==> config.mk <==
export PLATFORM = asap7
export DESIGN_NAME = pattern_event_logger_flat
export DESIGN_NICKNAME = d
export VERILOG_FILES = /design/src/rtl/pattern_event_logger_if.sv /design/src/rtl/pattern_event_logger.sv /design/src/flat_wrapper.sv
export SDC_FILE = /design/constraint.sdc
export NUM_CORES = 1
export LEC_CHECK = 0
export BUFFER_PORTS_ARGS = -buffer_cell BUFx2_ASAP7_75t_R
export CAP_MARGIN = 30
export CORE_ASPECT_RATIO = 0.6
export CORE_MARGIN = 2
export CORE_UTILIZATION = 35
export CORNER = WC
export CTS_CLUSTER_DIAMETER = 8
export DETAILED_ROUTE_END_ITERATION = 10
export GPL_ROUTABILITY_DRIVEN = 0
export PLACE_DENSITY = 0.59
export SYNTH_ARGS = -nofsm -noshare
export SYNTH_HDL_FRONTEND = slang
export SYNTH_SLANG_ARGS = --single-unit
==> constraint.sdc <==
# times in ps, capacitances in fF
create_clock -name clock -period 490 [get_ports clock]
set_input_delay 98 -clock clock [delete_from_list [all_inputs] [get_ports clock]]
set_output_delay 98 -clock clock [all_outputs]
set_load 2 [all_outputs]
==> src/rtl/pattern_event_logger_if.sv <==
// Read-side handshake for the pattern event logger: the logger presents the
// head record with a valid flag, and the reader returns ready.
interface pattern_event_logger_if #(
    parameter int TS_W = 6
);
    logic            ev_valid;
    logic            ev_ready;
    logic [TS_W:0]   ev_data;

    modport master (
        output ev_valid,
        output ev_data,
        input  ev_ready
    );

    modport slave (
        input  ev_valid,
        input  ev_data,
        output ev_ready
    );
endinterface

==> src/rtl/pattern_event_logger.sv <==
// Counts "111"/"001" detections from the serial pattern detector and logs each
// one as a timestamped record in a small FIFO drained over a valid/ready port.
module pattern_event_logger #(
    parameter int CNT_W = 8,
    parameter int TS_W  = 6,
    parameter int DEPTH = 4
) (
    input  logic              clock,
    input  logic              reset_n,
    input  logic [1:0]        match,
    input  logic              enable,
    input  logic              clear,
    output logic [CNT_W-1:0]  cnt111,
    output logic [CNT_W-1:0]  cnt001,
    output logic              overflow,
    output logic              illegal,
    pattern_event_logger_if.master ev
);

    localparam int PTR_W = (DEPTH > 1) ? $clog2(DEPTH) : 1;
    localparam int OCC_W = PTR_W + 1;
    localparam int REC_W = TS_W + 1;

    localparam logic [1:0] CODE_111     = 2'b10;
    localparam logic [1:0] CODE_001     = 2'b01;
    localparam logic [1:0] CODE_ILLEGAL = 2'b11;

    function automatic logic [CNT_W-1:0] sat_inc(input logic [CNT_W-1:0] v);
        if (v == {CNT_W{1'b1}}) begin
            return v;
        end
        return v + CNT_W'(1);
    endfunction

    logic [TS_W-1:0]  ts_p1;
    logic [CNT_W-1:0] cnt111_p1;
    logic [CNT_W-1:0] cnt001_p1;
    logic             overflow_p1;
    logic             illegal_p1;
    logic [PTR_W-1:0] wr_ptr_p1;
    logic [PTR_W-1:0] rd_ptr_p1;
    logic [OCC_W-1:0] occ_p1;
    logic [REC_W-1:0] mem_p1 [DEPTH];

    logic             vld_p0;
    logic             is111_p0;
    logic             is001_p0;
    logic             bad_p0;
    logic [REC_W-1:0] rec_p0;
    logic             full_p0;
    logic             empty_p0;
    logic             pop_p0;
    logic             push_p0;
    logic             drop_p0;

    // Stage p0: decode the sampled match code and FIFO handshake for this edge
    always_comb begin
        is111_p0 = enable && (match == CODE_111);
        is001_p0 = enable && (match == CODE_001);
        bad_p0   = enable && (match == CODE_ILLEGAL);
        vld_p0   = is111_p0 || is001_p0;
        rec_p0   = {match[1], ts_p1};
        full_p0  = (occ_p1 == OCC_W'(DEPTH));
        empty_p0 = (occ_p1 == '0);
        pop_p0   = !empty_p0 && ev.ev_ready;
        // A same-edge pop frees the slot the push needs, so a full FIFO still accepts.
        push_p0  = vld_p0 && (!full_p0 || pop_p0);
        drop_p0  = vld_p0 && full_p0 && !pop_p0;
    end

    // Stage p1: timestamp, counters, flags and FIFO pointers
    always_ff @(posedge clock or negedge reset_n) begin
        if (!reset_n) begin
            ts_p1       <= '0;
            cnt111_p1   <= '0;
            cnt001_p1   <= '0;
            overflow_p1 <= 1'b0;
            illegal_p1  <= 1'b0;
            wr_ptr_p1   <= '0;
            rd_ptr_p1   <= '0;
            occ_p1      <= '0;
        end else if (clear) begin
            ts_p1       <= '0;
            cnt111_p1   <= '0;
            cnt001_p1   <= '0;
            overflow_p1 <= 1'b0;
            illegal_p1  <= 1'b0;
            wr_ptr_p1   <= '0;
            rd_ptr_p1   <= '0;
            occ_p1      <= '0;
        end else begin
            ts_p1 <= ts_p1 + TS_W'(1);
            if (is111_p0) begin
                cnt111_p1 <= sat_inc(cnt111_p1);
            end
            if (is001_p0) begin
                cnt001_p1 <= sat_inc(cnt001_p1);
            end
            if (drop_p0) begin
                overflow_p1 <= 1'b1;
            end
            if (bad_p0) begin
                illegal_p1 <= 1'b1;
            end
            if (push_p0) begin
                wr_ptr_p1 <= wr_ptr_p1 + PTR_W'(1);
            end
            if (pop_p0) begin
                rd_ptr_p1 <= rd_ptr_p1 + PTR_W'(1);
            end
            case ({push_p0, pop_p0})
                2'b10:   occ_p1 <= occ_p1 + OCC_W'(1);
                2'b01:   occ_p1 <= occ_p1 - OCC_W'(1);
                default: occ_p1 <= occ_p1;
            endcase
        end
    end

    // Record storage; clear only rewinds the pointers, stale entries are never exposed
    always_ff @(posedge clock or negedge reset_n) begin
        if (!reset_n) begin
            for (int i = 0; i < DEPTH; i++) begin
                mem_p1[i] <= '0;
            end
        end else if (!clear && push_p0) begin
            mem_p1[wr_ptr_p1] <= rec_p0;
        end
    end

    // Outputs depend only on registered state
    assign cnt111      = cnt111_p1;
    assign cnt001      = cnt001_p1;
    assign overflow    = overflow_p1;
    assign illegal     = illegal_p1;
    assign ev.ev_valid = !empty_p0;
    assign ev.ev_data  = empty_p0 ? '0 : mem_p1[rd_ptr_p1];

endmodule

==> src/flat_wrapper.sv <==
// flat-port wrapper written by rule: the top's interface ports become plain ports
module pattern_event_logger_flat 
#(
    parameter int CNT_W = 8,
    parameter int TS_W  = 6,
    parameter int DEPTH = 4
)
  (clock, reset_n, match, enable, clear, cnt111, cnt001, overflow, illegal, ev_ev_valid, ev_ev_data, ev_ev_ready);
  pattern_event_logger_if #(.TS_W(TS_W)) ev_i ();
  input  logic clock;
  input  logic reset_n;
  input  logic [1:0] match;
  input  logic enable;
  input  logic clear;
  output logic [CNT_W-1:0] cnt111;
  output logic [CNT_W-1:0] cnt001;
  output logic overflow;
  output logic illegal;
  output wire logic [$bits(ev_i.ev_valid)-1:0] ev_ev_valid;
  output wire logic [$bits(ev_i.ev_data)-1:0] ev_ev_data;
  input wire logic [$bits(ev_i.ev_ready)-1:0] ev_ev_ready;
  assign ev_ev_valid = ev_i.ev_valid;
  assign ev_ev_data = ev_i.ev_data;
  assign ev_i.ev_ready = ev_ev_ready;
  pattern_event_logger #(.CNT_W(CNT_W), .TS_W(TS_W), .DEPTH(DEPTH)) u_core (.clock(clock), .reset_n(reset_n), .match(match), .enable(enable), .clear(clear), .cnt111(cnt111), .cnt001(cnt001), .overflow(overflow), .illegal(illegal), .ev(ev_i));
endmodule
==> results of run 1 <==
metrics by stage:
stage	cell area [sq um]	TNS, ps
global placement	54.4	0
finish	56.5	0
detailed placement	54.4	0
floorplan	50.9	0
CTS	56.4	0
global route	56.5	-11.8
flip-flops by register name, summed over array words and instances, names as in the netlist:
| register | flops |
|---|---|
| u_core.ts_p1 | 6 |
| u_core.cnt111 | 8 |
| u_core.overflow | 1 |
| u_core.illegal | 1 |
| u_core.rd_ptr_p1 | 2 |
| u_core.cnt001 | 8 |
| u_core.occ_p1 | 3 |
| u_core.wr_ptr_p1 | 2 |
| u_core.mem_p1 | 28 |
layer usage:
layer,wire (um),share of wire,GRT usage,vias to the layer above
M1,-,-,-,1287
M2,476,0.47,0.133,1892
M3,418,0.41,0.0819,190
M4,104,0.10,0.0237,27
M5,19,0.019,0.00995,0
M6,0,0,0,0
M7,0,0,0,-
cells in the final DEF, fill, tap and decap left out, drive strengths merged, types with 5 or more instances in the layout:
cell type	synthesis	final
TIEHI	1	59
AOI21	29	29
AND4	5	5
OR4	5	5
NAND2	27	27
OAI21	8	8
NOR2	8	8
AND3	40	40
OA211	22	22
OR3	11	11
BUF	23	60
OA21	19	19
DFFASRHQN	59	59
AO21	11	11
INV	42	43
AND2	12	12
worst max-delay path, cell delays in order, from the launching register on:
cell         delay, ps
DFFASRHQNx1         88
BUFx10              51
NAND2x1             18
OA211x2             57
OA21x2              38
BUFx2               33
power by group:
group	leakage [nW]	switching, W	total [W]	internal, W
combinational	407	0.0000341	0.0000657	0.0000312
clock	30.1	0.0000391	0.0000882	0.0000491
sequential	135	0.0000136	0.000121	0.000108
logic make-up (layout without fill, tap and decap cells):
family | Yosys count | in the layout | synth area share
and+or+nand+nor | 117 | 117 | 0.220
AOI/OAI and AO/OA | 93 | 93 | 0.217
buffers and inverters | 65 | 103 | 0.0757
DFF | 59 | 59 | 0.463
xor gates and xnor gates | 7 | 7 | 0.0235
other | 1 | 59 | 0.000905
area by class of cell:
class	count	area [sq um]
fillers	677	77.8
multi-input cells	217	22.4
flip-flops and latches	59	22.4
repair buffers	47	3.66
tie cells	59	2.58
well taps	66	1.92
inverters	42	1.84
clock buffers	13	1.65
clock inverters	1	0.0729
worst paths after layout:
| path | from | end | slack [ps] | cells after the start |
|---|---|---|---|---|
| hold / removal | reset_n | u_core.cnt001[6] | 25 | 1 |
| max in group asynchronous | reset_n | u_core.mem_p1[15] | 308 | 2 |
| min in group clock | clear | u_core.cnt001[7] | 44 | 2 |
| setup / recovery | u_core.rd_ptr_p1[0] | ev_ev_data[1] | 15 | 5 |
| setup reg to reg | u_core.occ_p1[2] | u_core.mem_p1[17] | 71 | 7 |
| hold reg to reg | u_core.mem_p1[14] | u_core.mem_p1[14] | 84 | 1 |
what timing repair did:
| item | CTS | global route |
|---|---|---|
| setup endpoints to repair | 7 | 7 |
| setup buffers | 0 | 1 |
| gates resized for setup | 5 | 1 |
| hold buffers | 0 | 0 |
==> summary.txt, run 1 <==
Most frequent cells after synthesis: DFFASRHQNx1, INVx1, AND3x1
Rows: 33
Total CTS buffers: 9
Top_reg_cell synth: DFFASRHQNx1
Die extent in x: 19.2 um
Worst slack, placed: 75.2 ps
Placed cells: 489
Cell with the most instances after synthesis: DFFASRHQNx1
Final Power: 0.000275 W
Area growth syn-to-layout: 16.9%
Syn Inst Count: 342
Max IR drop VDD: 1.29 mV
Root buf cell: BUFx4
Max-Cap Viols: 0
Pre-antenna DRT Iters: 3
Total wire length: 1.02 mm
DR WL/cell: 2.02 um
Final Worst Setup Slack: 15.4 ps
Clock transition at path regs: 31 ps
Period utilisation layout: 0.968
Synth area leaders: DFFASRHQNx1, AND3x1, AOI21x1
Fraction of layout cells with a size suffix above 1: 0.288
Via Count: 3396
Seq cells post-synth: 59
Critical Path RT: 392 ps
Hold Vio Cnt, Final: 0
Synth area leader: DFFASRHQNx1
Starting Density: 0.360
Chip Height: 13.1 um
Deepest clock path buffer count: 2
Post-DP HPWL: 752 um
Ys async rst share: 1.00
Post-DRT Antenna Nets: 0
Leak: 572 nW
Critical-path maximum fanout: 29
Clk_skew: 5.42 ps
TritonCTS clock tree: built
Fmax: 2110 MHz
Sequential share of the synthesized area: 0.463
Setup crit end kind: output pin
Nets: 442
Pwr Density: 4870 nW/um^2
Hold_ws: 25.2 ps
Post-DR vias/cell: 6.74
Post-route insts no fill: 504
Yosys top cell area share: 0.463
Max-slew headroom: 0.463
Core area: 134 sq um
Tmin final: 475 ps
Gr usage total: 0.0504
Syn Area/Cell: 0.141 sq um
TritonCTS Sinks: 59
Clock Latency Late Sink: 89 ps
Outcome: finished, final reports clean
CP Class: reg2out
HP Class: in2async
Tightest Pin Transition: 172 ps
Syn. warnings: 1
DR iter-0 viols: 55
Final setup fails: 0
GR Overflow Total: 0
Number of global-route vias before repair: 3031
PortBufs: 32
Largest net degree at the start of global routing: 35
First-pass GRT wire length: 1.60 mm
Final Util: 0.421
Slew Limit Fails: 0
# DRC: 0
Die area: 251 sq um
Num ports: 33
H-tree levels: 3
Syn Std Cell Area: 48.3 sq um
Yosys cell types: 28
Antenna diodes: 0
CP arrival: 377 ps
RSZ-0062 raised after global routing: yes
CP Launch Type: flop
No activity file was read; power rests on OpenSTA's default activity.
==> run 2, diff against run 1 <==
--- a/config.mk
+++ b/config.mk
@@ -14,7 +14,7 @@
 export CTS_CLUSTER_DIAMETER = 8
 export DETAILED_ROUTE_END_ITERATION = 10
 export GPL_ROUTABILITY_DRIVEN = 0
-export PLACE_DENSITY = 0.59
+export SETUP_SLACK_MARGIN = 30.0
 export SYNTH_ARGS = -nofsm -noshare
 export SYNTH_HDL_FRONTEND = slang
 export SYNTH_SLANG_ARGS = --single-unit
==> run 2 against run 1 <==
Sequential cell count did not move. Via count rose by 3.3%. Combinational power rose by 3.7%. Sequential share of layout area fell by 0.29 points. Non-clock buffer count rose by 2. Largest power group unchanged. First-iteration DRC count rose by 64%. Critical path depth did not move. Sequential power barely moved. Register-to-register slack improved by 3 ps. Clock power fell by 2.9%. Utilization rose by 0.31 points. Design area rose by 0.75%. Critical endpoint unchanged.
==> summary.txt, run 2 (synthesized netlist as in run 1, its figures left out) <==
Outcome: finished, final reports clean
Die area: 251 sq um (unchanged)
Clk_skew: 5.98 ps (+0.553 ps)
DR WL/cell: 2.01 um (-0.50%)
Post-DR vias/cell: 6.91 (+2.5%)
Chip Height: 13.1 um (unchanged)
H-tree levels: 3 (unchanged)
Max IR drop VDD: 1.53 mV (+19%)
Finished Cell Area: 56.9 sq um (+0.75%)
R2R cell count: 7 (unchanged)
TritonCTS Sinks: 59 (unchanged)
First-pass GRT wire length: 1.62 mm (+1.2%)
Fraction of layout cells with a size suffix above 1: 0.294 (+0.00645)
Hold Vio Cnt, Final: 0 (unchanged)
Clock transition at path regs: 32 ps (about the same)
Pwr Density: 4830 nW/um^2 (-0.81%)
Rows: 33 (unchanged)
Tmin final: 481 ps (+6.33 ps)
Core area: 134 sq um (unchanged)
Sw Ratio: 0.324 (+0.00873)
# DRC: 0 (unchanged)
Critical-path maximum fanout: 15 (-48%)
Post-DP HPWL: 749 um (-0.39%)
Slew Limit Fails: 0 (unchanged)
Leak: 588 nW (+2.9%)
Max-Cap Viols: 0 (unchanged)
Commonest non-fill, non-tap cells in the layout: DFFASRHQNx1, TIEHIx1, INVx1
CP arrival: 383 ps (+6 ps)
Area growth syn-to-layout: 17.7%
Antenna diodes: 0 (unchanged)
Max reg flops: 28 (unchanged)
DR iter-0 viols: 90 (+64%)
Final Util: 0.424 (+0.00315)
Starting Density: 0.360 (unchanged)
Fmax: 2080 MHz (-1.3%)
Largest net degree at the start of global routing: 56 (+60%)
Total CTS buffers: 9 (unchanged)
Period utilisation layout: 0.981 (+0.0129)
Biggest register: u_core.mem_p1
Number of global-route vias before repair: 3171 (+4.6%)
RSZ-0062 raised after global routing: yes
Critical Path RT: 392 ps (about the same)
Tightest Pin Transition: 273 ps (+101 ps)
Nets: 444 (+0.45%)
Hold Path Cell Cnt: 2
HP Class: in2reg
Combinational Power Share: 0.248 (+0.009)
CP Class: reg2out
Sw Pwr: 0.0000891 W (+2.7%)
Num ports: 33 (unchanged)
Post-DRT Antenna Nets: 0 (unchanged)
Pint: 0.000185 W (-1.4%)
Clk network pwr share: 0.311 (-0.009)
Total wire length: 1.02 mm (+0.29%)
CP Launch Type: flop
Via Count: 3508 (+3.3%)
Pre-antenna DRT Iters: 4 (+1)
Gr usage total: 0.0507 (+0.000295)
Die extent in x: 19.2 um (unchanged)
Deepest clock path buffer count: 2 (unchanged)
Root buf cell: BUFx4
Hold_ws: 40.3 ps (+15.1 ps)
GR Overflow Total: 0 (unchanged)
Final setup fails: 0 (unchanged)
PortBufs: 32 (unchanged)
Post-DP Area: 54.6 sq um (+0.24%)
Setup TNS: 0 ps (unchanged)
Clock Latency Late Sink: 91 ps (about the same)
Flop pwr share: 0.441 (about the same)
Max-slew headroom: 0.146 (-0.316)
TritonCTS clock tree: built
Setup crit end kind: output pin
==> run 2: cell types whose count changed in the layout (fill, tap and decap cells not counted), sizes merged <==
cell	delta
BUF	+2
INV	+2
==> run 2: metal layers <==
layer | routed length (um) | up-vias | global-route usage | share of wire
M1 | - | 1293 | - | -
M2 | 446 | 1965 | 0.130 | 0.44
M3 | 426 | 223 | 0.0833 | 0.42
M4 | 121 | 27 | 0.0225 | 0.12
M5 | 26 | 0 | 0.0148 | 0.025
M6 | 0 | 0 | 0 | 0
M7 | 0 | - | 0 | 0
==> run 2: worst max-delay path, cell delays in order, from the launching register on <==
cell	delay [ps]
DFFASRHQNx1	101
BUFx6f	46
NAND2x1	17
OA211x2	58
OA21x2	38
BUFx3	29
==> run 2: path summary, 6_finish.rpt <==
kind                                      to  slack, ps           startpoint
max reg2reg                u_core.mem_p1[19]         74     u_core.occ_p1[2]
min                         u_core.cnt001[7]         40                clear
max                            ev_ev_data[1]          9  u_core.rd_ptr_p1[0]
min reg2reg                u_core.mem_p1[18]         84    u_core.mem_p1[18]
max in group asynchronous   u_core.cnt001[1]        317              reset_n
min in group asynchronous   u_core.cnt111[1]         46              reset_n
==> run 2: power groups by stage <==
| stage | combinational [W] | clock (W) | sequential [W] |
|---|---|---|---|
| finish | 0.0000681 | 0.0000856 | 0.000121 |
| CTS | 0.0000662 | 0.0000871 | 0.000121 |
| detailed placement | 0.0000654 | 0 | 0.000123 |
| floorplan | 0.0000539 | 0 | 0.000121 |
| global placement | 0.0000648 | 0 | 0.000123 |
| global route | 0.0000726 | 0.0000911 | 0.000123 |
==> run 2: what timing repair did <==
| action | 4_1_cts | 5_1_grt |
|---|---|---|
| setup buffers | 1 | 0 |
| gates resized for setup | 8 | 10 |
| endpoints found under the setup margin | 8 | 7 |
| hold buffers | 0 | 0 |
| gates cloned | 0 | 0 |
==> run 2: through the flow <==
stage	setup WS (ps)	std cells	total power, W
2_1_floorplan	78.6	400	0.000175
3_3_place_gp	77.1	491	0.000188
3_5_place_dp	73.0	491	0.000189
4_1_cts	3.00	508	0.000275
5_1_grt	-5.50	508	0.000286
6_report	9.11	508	0.000275
==> run 2: final cells by class <==
class	instances	area (sq um)
Clock buffer	13	1.47
Clock inverter	3	0.233
Fill cell	700	77.3
Inverter	42	1.84
Multi-Input combinational cell	217	22.4
Sequential cell	59	22.4
Tap cell	66	1.92
Tie cell	59	2.58
Timing Repair Buffer	49	4.10
==> run 3, diff against run 2 <==
==> constraint.sdc (replaced) <==
# times in ps, capacitances in fF
create_clock -name clock -period 490 [get_ports clock]
set_input_delay 73.5 -clock clock [delete_from_list [all_inputs] [get_ports clock]]
set_output_delay 73.5 -clock clock [all_outputs]
set_load 2 [all_outputs]
==> run 3 against run 2 <==
Worst setup slack gained 22 ps. Critical path depth is the same. Sequential cell count is the same. Clock skew shrank 0.90 ps. Utilization shrank 0.065 points. Clock-buffer cell count grew 1. Critical path type unchanged.
==> summary.txt, run 3 (synthesized netlist as in run 1, its figures left out) <==
Outcome: finished, final reports clean
Max reg flops: 28 (unchanged)
Finished Cell Area: 56.8 sq um (-0.15%)
Clock Latency Late Sink: 88 ps (-3 ps)
Rows: 33 (unchanged)
H-tree levels: 3 (unchanged)
Setup crit end kind: output pin
CP max stage delay: 89 ps (-12 ps)
Period utilisation layout: 0.936 (-0.0456)
RSZ-0062 raised after global routing: yes
Top delay family on crit path: compound AO/OA/AOI/OAI gates
GR Overflow Total: 0 (unchanged)
Biggest register: u_core.mem_p1
Routed wl M4: 103 um (-15%)
Total wire length: 996 um (-2.4%)
Commonest non-fill, non-tap cells in the layout: DFFASRHQNx1, TIEHIx1, BUFx2
Post-DRT Antenna Nets: 0 (unchanged)
Clock transition at path regs: 31 ps (-2 ps)
Leak: 579 nW (-1.6%)
Post-DP HPWL: 741 um (-1.1%)
Worst slack, placed: 63.2 ps (-9.87 ps)
Nets: 444 (unchanged)
Hold Vio Cnt, Final: 0 (unchanged)
Pre-antenna DRT Iters: 4 (unchanged)
CP arrival: 385 ps (+2 ps)
PortBufs: 32 (unchanged)
Post-DP Area: 54.5 sq um (-0.19%)
CP Launch Type: flop
Root buf cell: BUFx4
R2R cell count: 4 (-3)
WP buf/inv: 2 (unchanged)
Post-DR vias/cell: 6.92 (+0.17%)
First-pass GRT wire length: 1.56 mm (-3.8%)
Fraction of layout cells with a size suffix above 1: 0.294 (unchanged)
Hold Buf Count CTS: 0 (unchanged)
# DRC: 0 (unchanged)
TritonCTS clock tree: built
Max-slew headroom: 0.379 (+0.232)
Chip Height: 13.1 um (unchanged)
Tightest Pin Transition: 199 ps (-74.4 ps)
Critical Path RT: 417 ps (+24 ps)
CP cell instances: BUFx10 -> NAND2x1 -> OA211x2 -> OA21x2 -> BUFx2
Max IR drop VDD: 1.47 mV (-3.8%)
DR WL/cell: 1.96 um (-2.4%)
Tmin final: 459 ps (-22.3 ps)
Number of global-route vias before repair: 2975 (-6.2%)
Deepest clock path buffer count: 2 (unchanged)
Die area: 251 sq um (unchanged)
DR iter-0 viols: 91 (+1.1%)
Critical path's slowest cell: DFFASRHQNx1
Starting Density: 0.360 (unchanged)
Via Count: 3514 (+0.17%)
Total CTS buffers: 9 (unchanged)
Area growth syn-to-layout: 17.6%
M2 WL: 467 um (+4.7%)
Antenna diodes: 0 (unchanged)
Final Worst Setup Slack: 31.5 ps (+22.3 ps)
Critical-path maximum fanout: 29 (+14)
Final Util: 0.423 (-0.000652)
Final setup fails: 0 (unchanged)
Final Power: 0.000281 W (+2.4%)
Largest net degree at the start of global routing: 41 (-27%)
Clk_skew: 5.08 ps (-0.897 ps)
Routed M3 length: 402 um (-5.6%)
Core area: 134 sq um (unchanged)
TritonCTS Sinks: 59 (unchanged)
Max-Cap Viols: 0 (unchanged)
Gr usage total: 0.0490 (-0.00165)
Pwr Density: 4950 nW/um^2 (+2.5%)
HP Class: in2async
CP Class: reg2out
Slew Limit Fails: 0 (unchanged)
Die extent in x: 19.2 um (unchanged)
CP Depth: 5 (unchanged)
Num ports: 33 (unchanged)
Fmax: 2180 MHz (+4.9%)
Setup TNS: 0 ps (unchanged)
run 3: timing repair:
action	in CTS	in global routing
setup endpoints to repair	8	7
pin swaps	0	1
gates resized for setup	6	0
setup buffers	0	2
run 3: power by group:
group	leakage (nW)	switching, W	internal (W)
clock network	34.3	0.0000404	0.0000541
registers	135	0.0000129	0.000107
logic	410	0.0000341	0.0000319
run 3: area by class of cell:
| type | count | area, sq um |
|---|---|---|
| inverter | 42 | 1.84 |
| tap | 66 | 1.92 |
| timing repair buffer | 49 | 3.78 |
| sequential | 59 | 22.4 |
| fill | 707 | 77.4 |
| clock inverter | 2 | 0.160 |
| tie | 59 | 2.58 |
| clock buffer | 14 | 1.78 |
| multi-input combinational | 217 | 22.4 |
run 3: through the flow:
step                      hold slack, ps  instances
after floorplan                     45.3        400
after global placement              84.2        490
after detailed placement            84.9        490
after CTS                           13.1        506
after global routing                9.88        508
final                               6.01        508
run 3: worst reg2reg max path: cells and delay by family (launching register included):
| kind | cells | stage delay (ps) |
|---|---|---|
| simple gates | 3 | 233 |
| flops | 1 | 114 |
| compound gates | 1 | 52 |
run 3: path summary, 6_finish.rpt:
kind | start | endpoint | slack (ps)
worst min register to register | u_core.mem_p1[19] | u_core.mem_p1[19] | 84
max in group asynchronous | reset_n | u_core.mem_p1[12] | 332
min in group clock | clear | u_core.cnt001[7] | 21
worst max-delay path | u_core.rd_ptr_p1[0] | ev_ev_data[1] | 31
worst max register to register | u_core.cnt001[3] | u_core.cnt001[6] | 83
worst min-delay path | reset_n | u_core.cnt111[0] | 6
run 3: metal layers:
layer,up-vias,part of all wire,GRT usage
M4,24,0.10,0.0209
M3,199,0.40,0.0764
M7,-,0,0
M6,0,0,0
M5,0,0.023,0.0129
M2,1998,0.47,0.132
M1,1293,-,-
